===== config.mk =====
export PLATFORM = ihp-sg13g2
export DESIGN_NAME = uart_rx
export DESIGN_NICKNAME = d
export VERILOG_FILES = /design/src/rtl/uart_rx.sv
export SDC_FILE = /design/constraint.sdc
export NUM_CORES = 1
export LEC_CHECK = 0
export ABC_AREA = 1
export BUFFER_PORTS_ARGS = -buffer_cell sg13g2_buf_2
export CAP_MARGIN = 20
export CORE_MARGIN = 30
export CORE_UTILIZATION = 60
export CTS_CLUSTER_SIZE = 4
export DETAILED_ROUTE_END_ITERATION = 10
export PLACE_DENSITY = 0.82
export SLEW_MARGIN = 10
export SYNTH_ARGS = -nofsm -noshare
export SYNTH_HDL_FRONTEND = slang
export SYNTH_SLANG_ARGS = --single-unit

===== constraint.sdc =====
create_clock -name clk -period 2.3 [get_ports clk]
set_clock_uncertainty 0.2 [all_clocks]
set_input_delay 0.115 -clock clk [delete_from_list [all_inputs] [get_ports clk]]
set_output_delay 0.115 -clock clk [all_outputs]
set_load 0.03 [all_outputs]

===== src/rtl/uart_rx.sv =====
// uart_rx: oversampling-free UART receiver, mid-bit sampling, 8N1/8N2 style frames.
// Line input is double-synchronized; valid / frame_err are single-cycle pulses.
module uart_rx #(
    parameter int BIT_RATE     = 9600,
    parameter int CLK_HZ       = 50_000_000,
    parameter int PAYLOAD_BITS = 8,
    parameter int STOP_BITS    = 1
) (
    input  logic                    clk,
    input  logic                    reset,
    input  logic                    uart_rxd,
    input  logic                    uart_rx_en,
    output logic                    uart_rx_busy,
    output logic                    uart_rx_valid,
    output logic                    uart_rx_frame_err,
    output logic [PAYLOAD_BITS-1:0] uart_rx_data
);
    localparam int CPB  = CLK_HZ / BIT_RATE;
    localparam int HALF = CPB / 2;
    localparam int CW   = 1 + $clog2(CPB);
    localparam int BW   = $clog2(PAYLOAD_BITS + STOP_BITS + 1);

    typedef enum logic [1:0] {IDLE, START, RECV, STOP} state_t;

    state_t                  state_q, state_d;
    logic [CW-1:0]           cnt_q, cnt_d;
    logic [BW-1:0]           bits_q, bits_d;
    logic [PAYLOAD_BITS-1:0] shift_q, shift_d, data_q, data_d;
    logic                    err_q, err_d, valid_q, valid_d, ferr_q, ferr_d;
    logic [1:0]              sync_q;
    logic                    prev_q;
    logic                    rxd_s, fall, bit_end, stop_bad;

    assign rxd_s    = sync_q[1];
    assign fall     = prev_q & ~rxd_s;
    assign bit_end  = cnt_q == CW'(CPB - 1);
    assign stop_bad = err_q | ~rxd_s;

    assign uart_rx_busy      = state_q != IDLE;
    assign uart_rx_valid     = valid_q;
    assign uart_rx_frame_err = ferr_q;
    assign uart_rx_data      = data_q;

    always_comb begin
        state_d = state_q;
        cnt_d   = cnt_q + CW'(1);
        bits_d  = bits_q;
        shift_d = shift_q;
        err_d   = err_q;
        data_d  = data_q;
        valid_d = 1'b0;
        ferr_d  = 1'b0;
        case (state_q)
            IDLE: begin
                cnt_d  = '0;
                bits_d = '0;
                err_d  = 1'b0;
                if (fall && uart_rx_en) state_d = START;
            end
            START: if (cnt_q == CW'(HALF - 1)) begin
                cnt_d   = '0;
                state_d = rxd_s ? IDLE : RECV;
            end
            RECV: if (bit_end) begin
                cnt_d   = '0;
                shift_d = {rxd_s, shift_q[PAYLOAD_BITS-1:1]};
                bits_d  = (bits_q == BW'(PAYLOAD_BITS - 1)) ? '0 : bits_q + BW'(1);
                state_d = (bits_q == BW'(PAYLOAD_BITS - 1)) ? STOP : RECV;
            end
            default: if (bit_end) begin
                cnt_d  = '0;
                err_d  = stop_bad;
                bits_d = bits_q + BW'(1);
                if (bits_q == BW'(STOP_BITS - 1)) begin
                    state_d = IDLE;
                    valid_d = ~stop_bad;
                    ferr_d  = stop_bad;
                    data_d  = stop_bad ? data_q : shift_q;
                end
            end
        endcase
    end

    // Edge detector and synchronizer run in every state so a start edge is never missed.
    always_ff @(posedge clk or posedge reset) begin
        if (reset) begin
            state_q <= IDLE;
            cnt_q   <= '0;
            bits_q  <= '0;
            shift_q <= '0;
            err_q   <= 1'b0;
            data_q  <= '0;
            valid_q <= 1'b0;
            ferr_q  <= 1'b0;
            sync_q  <= 2'b11;
            prev_q  <= 1'b1;
        end else begin
            state_q <= state_d;
            cnt_q   <= cnt_d;
            bits_q  <= bits_d;
            shift_q <= shift_d;
            err_q   <= err_d;
            data_q  <= data_d;
            valid_q <= valid_d;
            ferr_q  <= ferr_d;
            sync_q  <= {sync_q[0], uart_rxd};
            prev_q  <= rxd_s;
        end
    end
endmodule


==> results of run 1 <==
[metal layers]
layer / GRT usage [%] / wire [um] / up-vias
Metal2: 12.2 / 2960 / 666
Metal1: - / - / 783
Metal4: 0.0761 / 459 / 0
Metal3: 6.29 / 2190 / 66
Metal5: 0 / 0 / -
[synthesized netlist by cell type]
master / count
dfrbpq_1: 42
inv_1: 30
nand2_1: 28
nor2_1: 27
o21ai_1: 18
nor3_1: 14
a21oi_1: 7
nand3_1: 7
nor4_1: 7
nand2_2: 3
nand4_1: 3
nor2b_1: 3
nor3_2: 3
a21o_1: 2
a22oi_1: 2
buf_1: 2
buf_2: 2
inv_2: 2
nand2b_1: 2
mux2_1: 1
nor2b_2: 1
[where the power goes]
group          internal, mW  total (mW)  switching (mW)
registers              1.04        1.07          0.0297
logic                0.0533       0.177           0.124
clock network         0.151       0.311           0.160
[layout make-up]
| type | instances | share of cell area, % |
|---|---|---|
| inverters | 32 | 4.75 |
| flip-flops and latches | 42 | 54.9 |
| repair buffers | 25 | 5.77 |
| multi-input cells | 128 | 30.2 |
| clock buffers | 9 | 3.49 |
| clock inverters | 6 | 0.872 |
[stage by stage]
| stage | std cells | hold WS (ns) | area (um^2) |
|---|---|---|---|
| CTS | 242 | 0.00512 | 3740 |
| finish | 242 | 0.00155 | 3740 |
| detailed placement | 226 | -0.0137 | 3570 |
| global placement | 226 | -0.0111 | 3570 |
| global route | 242 | 0.0131 | 3740 |
| floorplan | 206 | -0.0342 | 3400 |
[critical path: cells and delay by family, from the launching register on]
kind	cells	cell delay, ns
flip-flops	1	0.21
AND/OR/NAND/NOR	5	0.89
multiplexers	1	0.16
buffers and inverters	1	0.21
[registers in the layout, summed over array words and instances (netlist names), 2 cells and up]
name	count
uart_rx_data	8
sync_q	2
state_q	2
bits_q	4
cnt_q	14
shift_q	8
[cells by family (layout without fill, tap and decap cells)]
| kind of cell | after synthesis | in the layout | synth area share [%] |
|---|---|---|---|
| and+or+nand+nor | 98 | 98 | 24.7 |
| DFF | 42 | 42 | 60.5 |
| buffers and inverters | 36 | 72 | 6.19 |
| muxes | 1 | 1 | 0.534 |
| AOI/OAI and AO/OA | 29 | 29 | 8.06 |
[worst max-delay path by stage]
stage / cells after the start / startpoint / endpoint
floorplan: 9 / cnt_q[0]$_DFF_PP0_ / cnt_q[13]$_DFF_PP0_
global placement: 7 / cnt_q[0]$_DFF_PP0_ / uart_rx_data[0]$_DFFE_PP0P_
detailed placement: 7 / cnt_q[0]$_DFF_PP0_ / uart_rx_data[0]$_DFFE_PP0P_
CTS: 7 / cnt_q[0]$_DFF_PP0_ / uart_rx_data[0]$_DFFE_PP0P_
global route: 7 / cnt_q[1]$_DFF_PP0_ / uart_rx_data[0]$_DFFE_PP0P_
finish: 7 / cnt_q[0]$_DFF_PP0_ / uart_rx_data[0]$_DFFE_PP0P_
==> results.cfg, run 1 <==
[drt]
routedWlPerCell_um = 23.2
ant_nets = 0
dr.pass1.iters = 4
drtIter0Drc = 96
vias = 1515
drc = 0
vias_per_cell = 6.26
finalWirelength_um = 5600

[layout]
antennaDiodeCount = 0
final_cell_mix = dfrbpq_1 (42), inv_1 (36), nand2_1 (28), nor2_1 (27), o21ai_1 (18)
drive_above_1_share_pct = 13.2
layout_commonest_cell = dfrbpq_1
utilization_pct = 69.6
nNetsFinal = 242
syn_to_final_growth_pct = 10.2
register_area_um2 = 2060
fillers = 253
multiInputGateArea_um2 = 1130

[critical_path]
reg2regPathDepth = 7
crit_required_ns = 2.20
critPathArrivalTime_ns = 1.69
cp_slowest_stage_delay_ns = 0.33
crit_slowest_cell = nand3_1
r2r_setup_slack_ns = 0.52
crit_path_cell_trace = nand2_2 -> nor2_1 -> nand2_1 -> nor4_1 -> nand3_1 -> buf_1 -> mux2_1
r2r-start = cnt_q[0]$_DFF_PP0_
critPathKind = reg -> reg
path_max_fanout = 8
start_kind = flip-flop
crit_path_end_kind = flip-flop
reg2reg_to = uart_rx_data[0]$_DFFE_PP0P_

[timing]
drv_fanout = 0
tightestPinTransition_ns = 0.293
setup_slack_ns = 0.518
finalCritPeriodShare_pct = 77.5
setup_viol = 0
relSlewSlack_pct = 88.3
finalHoldViolCount = 0
period_minus_slack_ns = 1.78
rsz0062_at_grt = no
fmaxAchievable_mhz = 561
tns_ns = 0
finalMaxSlewViolations = 0

[clocking]
cts_resized = 0
clk_latency_ns = 0.22
htreeDepth = 3
cts_setup_buffers = 0
cts_made_buffers = 9
clock-sinks = 42
hold_buffers = 1
cts-root-buf = buf_4
clkTransAtPathRegs_ns = 0.04
cts_tree = done
clock_path_buffers = 2

[place]
numPortBuffers = 14
gp_congestion = 0.473
post-place-ws_ns = 0.580
dpl.hpwl_um = 4380

[synthesis]
synth_cell_types = 21
synthTopCellsByArea = dfrbpq_1 (61%), nand2_1 (6.0%), nor2_1 (5.8%)
ys_seq_area_share_pct = 60.5
yosysTopAreaCellShare_pct = 60.5
syn-num-nets = 210
yosysWarnings = 1
syn_area_um2 = 3400
synth_area_per_cell_um2 = 16.5
synth_seq_cells = 42
yosys.area.top_type = dfrbpq_1
synth_cells = 206

[pwr]
power.density_nw_per_um2 = 416
totalPowerFinal_mw = 1.56
vdd_drop_max_uv = 2890
p_leak_nw = 119

[global_route]
grt_max_degree = 9
grt_pass1_vias = 1449
grt_use_total_pct = 4.47
antenna_found_initial = 0
overflow = 0
grt_pass1_wl_um = 9040

[die]
die-area_um2 = 18300
fp.dieH_um = 135
start_util_pct = 63.2
ios = 15
core_um2 = 5380
die_w_um = 135
row_count = 19
n_tap_cell = 0

[min_path]
hp-start = sync_q[0]$_DFF_PP1_
min_to = sync_q[1]$_DFF_PP1_
min_path_type = reg -> reg
hold_depth = 0

[outcome]
outcome = completed

[flow_run]
max_cap_viol_count = 0
Note: power is estimated with default switching activity, not from simulation.
==> run 2: changes to the inputs <==
--- a/config.mk
+++ b/config.mk
@@ -5,14 +5,14 @@
 export SDC_FILE = /design/constraint.sdc
 export NUM_CORES = 1
 export LEC_CHECK = 0
-export ABC_AREA = 1
+export ABC_AREA = 0
 export BUFFER_PORTS_ARGS = -buffer_cell sg13g2_buf_2
 export CAP_MARGIN = 20
 export CORE_MARGIN = 30
-export CORE_UTILIZATION = 60
+export CORE_UTILIZATION = 58
 export CTS_CLUSTER_SIZE = 4
 export DETAILED_ROUTE_END_ITERATION = 10
-export PLACE_DENSITY = 0.82
+export PLACE_DENSITY = 0.79
 export SLEW_MARGIN = 10
 export SYNTH_ARGS = -nofsm -noshare
 export SYNTH_HDL_FRONTEND = slang
==> constraint.sdc (replaced) <==
create_clock -name clk -period 1.7 [get_ports clk]
set_clock_uncertainty 0.2 [all_clocks]
set_input_delay 0.085 -clock clk [delete_from_list [all_inputs] [get_ports clk]]
set_output_delay 0.085 -clock clk [all_outputs]
set_load 0.03 [all_outputs]
==> run 2 against run 1 <==
Against the previous run:
- clock power increased by 38%
- highest routed layer unchanged
- fmax up 18%
- power up 34%
- critical path depth shrank 1
==> results.cfg, run 2 <==
[layout]
largest_reg_flops = 14
final_cell_mix = dfrbpq_1 (42), nor2_1 (25), mux2_1 (17), inv_1 (15)
drive_above_1_share_pct = 14.2
fin_cells = 219
layout_commonest_cell = dfrbpq_1
final_cell_area_um2 = 3920
nNetsFinal = 219
regMostFlops = cnt_q
antennaDiodeCount = 0
syn_to_final_growth_pct = 11.9

[clocking]
hold_buffers = 2
clk_latency_ns = 0.22
cts_resized = 0
cts_made_buffers = 9
htreeDepth = 3
cts_tree = done
clock-sinks = 42
clkTransAtPathRegs_ns = 0.04
clock_path_buffers = 2
cts_setup_buffers = 0
cts-root-buf = buf_4

[drt]
finalWirelength_um = 5450
vias = 1403
routedWlPerCell_um = 24.9
vias_per_cell = 6.41
drtIter0Drc = 118
ant_nets = 0
dr.pass1.iters = 4
drc = 0

[die]
n_tap_cell = 0
ios = 15
row_count = 20
die_w_um = 138
core_um2 = 5840
die-area_um2 = 19000
fp.dieH_um = 138
start_util_pct = 60.0

[timing]
period_minus_slack_ns = 1.51
rsz0062_at_grt = no
tns_ns = 0
setup_viol = 0
fmaxAchievable_mhz = 664
finalHoldViolCount = 0
drv_fanout = 0
finalCritPeriodShare_pct = 88.6
relSlewSlack_pct = 85.4
setup_slack_ns = 0.194
finalMaxSlewViolations = 0
tightestPinTransition_ns = 0.365

[critical_path]
crit_start = cnt_q[0]$_DFF_PP0_
crit_required_ns = 1.60
start_kind = flip-flop
path_max_fanout = 8
critPathArrivalTime_ns = 1.41
critPathKind = reg -> reg
r2r-start = cnt_q[0]$_DFF_PP0_
crit_path_end_kind = flip-flop

[flow_run]
max_cap_viol_count = 0

[place]
gp_congestion = 0.487
place_area_um2 = 3720
numPortBuffers = 14
dpl.hpwl_um = 4110
post-place-ws_ns = 0.221
dpl.cell_count = 202

[synthesis]
synth_cells = 175
synthTopCellsByArea = dfrbpq_1 (59%), mux2_1 (8.8%), nor2_1 (5.2%)
synth.most_common_cell = dfrbpq_1
synth_seq_cells = 42
synth_common_cells = dfrbpq_1 (42), nor2_1 (25), mux2_1 (17), inv_1 (9), xor2_1 (9)
yosysTopAreaCellShare_pct = 58.7
yosysWarnings = 1
syn-num-nets = 179
synth_top_flop_cell = dfrbpq_1
synth_cell_types = 30
yosys.area.top_type = dfrbpq_1
synth_area_per_cell_um2 = 20.0
ys_seq_area_share_pct = 58.7
syn_area_um2 = 3500

[pwr]
power_switching_mw = 0.366
p_leak_nw = 141
pwr-share-comb_pct = 6.8
power.density_nw_per_um2 = 531
totalPowerFinal_mw = 2.08
clkPwrFrac_pct = 20.6
vdd_drop_max_uv = 6410
switching_share_pct = 17.6
seq_power_share_pct = 72.6
p_int_mw = 1.71

[outcome]
outcome = completed

[min_path]
hp-start = sync_q[0]$_DFF_PP1_
min_path_type = reg -> reg

[global_route]
grt_pass1_vias = 1478
grt_use_total_pct = 4.12
antenna_found_initial = 0
grt_max_degree = 9
grt_pass1_wl_um = 9140
overflow = 0
## run 2: power groups by stage
| stage | clock network [mW] | logic (mW) | registers, mW |
|---|---|---|---|
| 2_1_floorplan | 0 | 0.110 | 1.51 |
| 3_3_place_gp | 0 | 0.133 | 1.52 |
| 3_5_place_dp | 0 | 0.139 | 1.53 |
| 4_1_cts | 0.437 | 0.144 | 1.51 |
| 5_1_grt | 0.479 | 0.161 | 1.52 |
| 6_report | 0.428 | 0.142 | 1.51 |
## run 2: kinds of logic (layout without fill, tap and decap cells)
group	count (synthesis)	in the layout	share of synthesized area, %
buf+inv	12	56	2.28
mux	17	17	8.80
simple gates	78	78	20.8
compound gates	12	12	3.62
xor+xnor	14	14	5.80
flops	42	42	58.7
## run 2: area by class of cell
class	instances	area (um^2)
Clock buffer	9	131
Clock inverter	6	32.7
Fill cell	280	1920
Inverter	10	56.2
Multi-Input combinational cell	121	1370
Sequential cell	42	2060
Timing Repair Buffer	31	276
## run 2: critical path, cell delays in order, from the launching register on
cell      delay [ns]
dfrbpq_1        0.26
nand2_2         0.10
nor4_2          0.16
and3_1          0.16
nand4_1         0.11
buf_1           0.21
mux2_1          0.18
## run 2: stage by stage
step	util [%]	hold slack, ns
floorplan	-	-0.0642
finish	67.1	0.000654
CTS	67.1	0.0000672
global route	67.1	0.00724
global placement	63.7	-0.00819
detailed placement	63.7	-0.0152
## run 2: routing by layer
layer	GRT usage (%)	routed length, um
Metal2	10.3	2850
Metal3	6.53	2380
Metal4	0.0941	214
Metal5	0	0
## run 2: final timing paths
path	depth (start not counted)	endpoint	slack, ns
setup reg to reg	6	uart_rx_data[3]$_DFFE_PP0P_	0.19
max in group asynchronous	4	uart_rx_frame_err$_DFF_PP0_	0.86
min in group asynchronous	2	cnt_q[9]$_DFF_PP0_	0.01
hold / removal	0	sync_q[1]$_DFF_PP1_	0.0007
hold reg to reg	0	sync_q[1]$_DFF_PP1_	0.0007
setup / recovery	6	uart_rx_data[3]$_DFFE_PP0P_	0.19
==> run 3: changes to the inputs <==
--- a/config.mk
+++ b/config.mk
@@ -8,11 +8,13 @@
 export ABC_AREA = 0
 export BUFFER_PORTS_ARGS = -buffer_cell sg13g2_buf_2
 export CAP_MARGIN = 20
+export CELL_PAD_IN_SITES_DETAIL_PLACEMENT = 0
+export CELL_PAD_IN_SITES_GLOBAL_PLACEMENT = 1
 export CORE_MARGIN = 30
-export CORE_UTILIZATION = 58
+export CORE_UTILIZATION = 49
 export CTS_CLUSTER_SIZE = 4
 export DETAILED_ROUTE_END_ITERATION = 10
-export PLACE_DENSITY = 0.79
+export PLACE_DENSITY = 0.8
 export SLEW_MARGIN = 10
 export SYNTH_ARGS = -nofsm -noshare
 export SYNTH_HDL_FRONTEND = slang
==> run 3 against run 2 <==
Against the previous run:
- via count fell by 2.5%
- core utilization shrank 11 points
- die area increased by 10%
- first-iteration DRC count fell by 23%
- register-to-register slack got worse by 0.04 ns
- sequential power hardly changed
- non-clock buffer count did not move
- critical path type unchanged
- global-route usage fell by 0.46 points
- critical path depth is 1 lower
- wire length fell by 1.1%
- worst hold slack improved by 0.038 ns
- cell count did not move
- largest power group unchanged
==> results.cfg, run 3 (same netlist as run 2, synthesis figures left out) <==
[clocking]
hold_buffers = 4
clock_path_buffers = 2
cts_resized = 0
clkTransAtPathRegs_ns = 0.04
cts_made_buffers = 9
htreeDepth = 3
clk_latency_ns = 0.23
cts_setup_buffers = 0
cts-root-buf = buf_4
cts_tree = done
clock-sinks = 42

[die]
n_tap_cell = 0
core_um2 = 6990
die-area_um2 = 20900
ios = 15
start_util_pct = 50.2
die_w_um = 145
fp.dieH_um = 145
row_count = 22

[pwr]
clkPwrFrac_pct = 20.6
power.density_nw_per_um2 = 529
vdd_drop_max_uv = 3570
p_int_mw = 1.72
seq_power_share_pct = 72.6
switching_share_pct = 17.5
power_switching_mw = 0.365
p_leak_nw = 211
pwr-share-comb_pct = 6.8
totalPowerFinal_mw = 2.08

[timing]
drv_fanout = 0
finalMaxSlewViolations = 0
rsz0062_at_grt = no
period_minus_slack_ns = 1.55
setup_viol = 0
fmaxAchievable_mhz = 645
finalHoldViolCount = 0
finalCritPeriodShare_pct = 91.2
tightestPinTransition_ns = 0.333
relSlewSlack_pct = 86.7
tns_ns = 0

[drt]
drc = 0
drtIter0Drc = 91
vias = 1368
vias_per_cell = 6.25
dr.pass1.iters = 4
finalWirelength_um = 5390
routedWlPerCell_um = 24.6
ant_nets = 0

[global_route]
gr-usage-metal4_pct = 0
metal2_usage_pct = 9.17
grt_pass1_wl_um = 8700
overflow = 0
grt.busiest_layer = Metal2
grt_pass1_vias = 1429
metal3_usage_pct = 5.85
grt_max_degree = 9
grt_use_total_pct = 3.66
antenna_found_initial = 0

[layout]
fillers = 369
syn_to_final_growth_pct = 12.2
layout_commonest_cell = dfrbpq_1
antennaDiodeCount = 0
regMostFlops = cnt_q
largest_reg_flops = 14
drive_above_1_share_pct = 14.2
final_cell_mix = dfrbpq_1 (42), nor2_1 (25), mux2_1 (17), inv_1 (15), buf_2 (15)
nNetsFinal = 219

[outcome]
outcome = completed

[place]
gp_congestion = 0.487
numPortBuffers = 14
dpl.hpwl_um = 4100

[critical_path]
critPathKind = reg -> reg
crit_path_end_kind = flip-flop
critPathBufInv = 1
path_max_fanout = 8
critPathArrivalTime_ns = 1.46
crit_slowest_cell = nor2_2
cp.depth = 5
cp_slowest_stage_delay_ns = 0.26
crit_path_cell_trace = inv_2 -> nor4_2 -> nand4_1 -> nor2_2 -> mux2_1
cp_top_family = simple AND/OR/NAND/NOR gates
reg2regPathDepth = 5
crit_required_ns = 1.61
start_kind = flip-flop

[min_path]
hold_depth = 0
min_path_type = reg -> reg

[flow_run]
max_cap_viol_count = 0
## run 3: cell count changes in the layout (fill, tap and decap cells not counted)
cell           previous run  this run
buf_1                    14        12
buf_2                    14        15
buf_4                    10         9
dlygate4sd3_1             2         4
## run 3: power groups by stage
stage | clock [mW] | combinational (mW) | sequential [mW]
finish | 0.428 | 0.142 | 1.51
global route | 0.468 | 0.161 | 1.52
CTS | 0.439 | 0.144 | 1.51
detailed placement | 0 | 0.136 | 1.53
global placement | 0 | 0.132 | 1.52
floorplan | 0 | 0.110 | 1.51
## run 3: routing by layer
metal	wire, um	vias to the layer above
Metal1	-	725
Metal2	2960	630
Metal3	2350	13
Metal4	82	0
Metal5	0	-
## run 3: area by class of cell
class                           instances  area [um^2]  area share (%)
Clock buffer                            9          131            3.32
Clock inverter                          6         32.7           0.831
Inverter                               10         56.2            1.43
Multi-Input combinational cell        121         1370            34.7
Sequential cell                        42         2060            52.3
Timing Repair Buffer                   31          288            7.34
## run 3: metrics by stage
stage          util [%]  cells  setup slack (ns)  cell area, um^2  hold WS (ns)
2_1_floorplan         -    175             0.246             3500       -0.0642
3_3_place_gp       53.0    200             0.176             3700       -0.0124
3_5_place_dp       53.0    200             0.149             3700       -0.0115
4_1_cts            56.3    219             0.135             3930        0.0394
5_1_grt            56.3    219           0.00289             3930        0.0484
6_report           56.3    219             0.150             3930        0.0385
## run 3: worst paths after layout
kind | start | endpoint | slack (ns)
max | cnt_q[6]$_DFF_PP0_ | shift_q[2]$_DFFE_PP0P_ | 0.15
min | sync_q[1]$_DFF_PP1_ | prev_q$_DFF_PP1_ | 0.04
max reg2reg | cnt_q[6]$_DFF_PP0_ | shift_q[2]$_DFFE_PP0P_ | 0.15
min reg2reg | sync_q[1]$_DFF_PP1_ | prev_q$_DFF_PP1_ | 0.04
max in group asynchronous | reset | cnt_q[5]$_DFF_PP0_ | 0.53
min in group asynchronous | reset | shift_q[7]$_DFFE_PP0P_ | 0.34
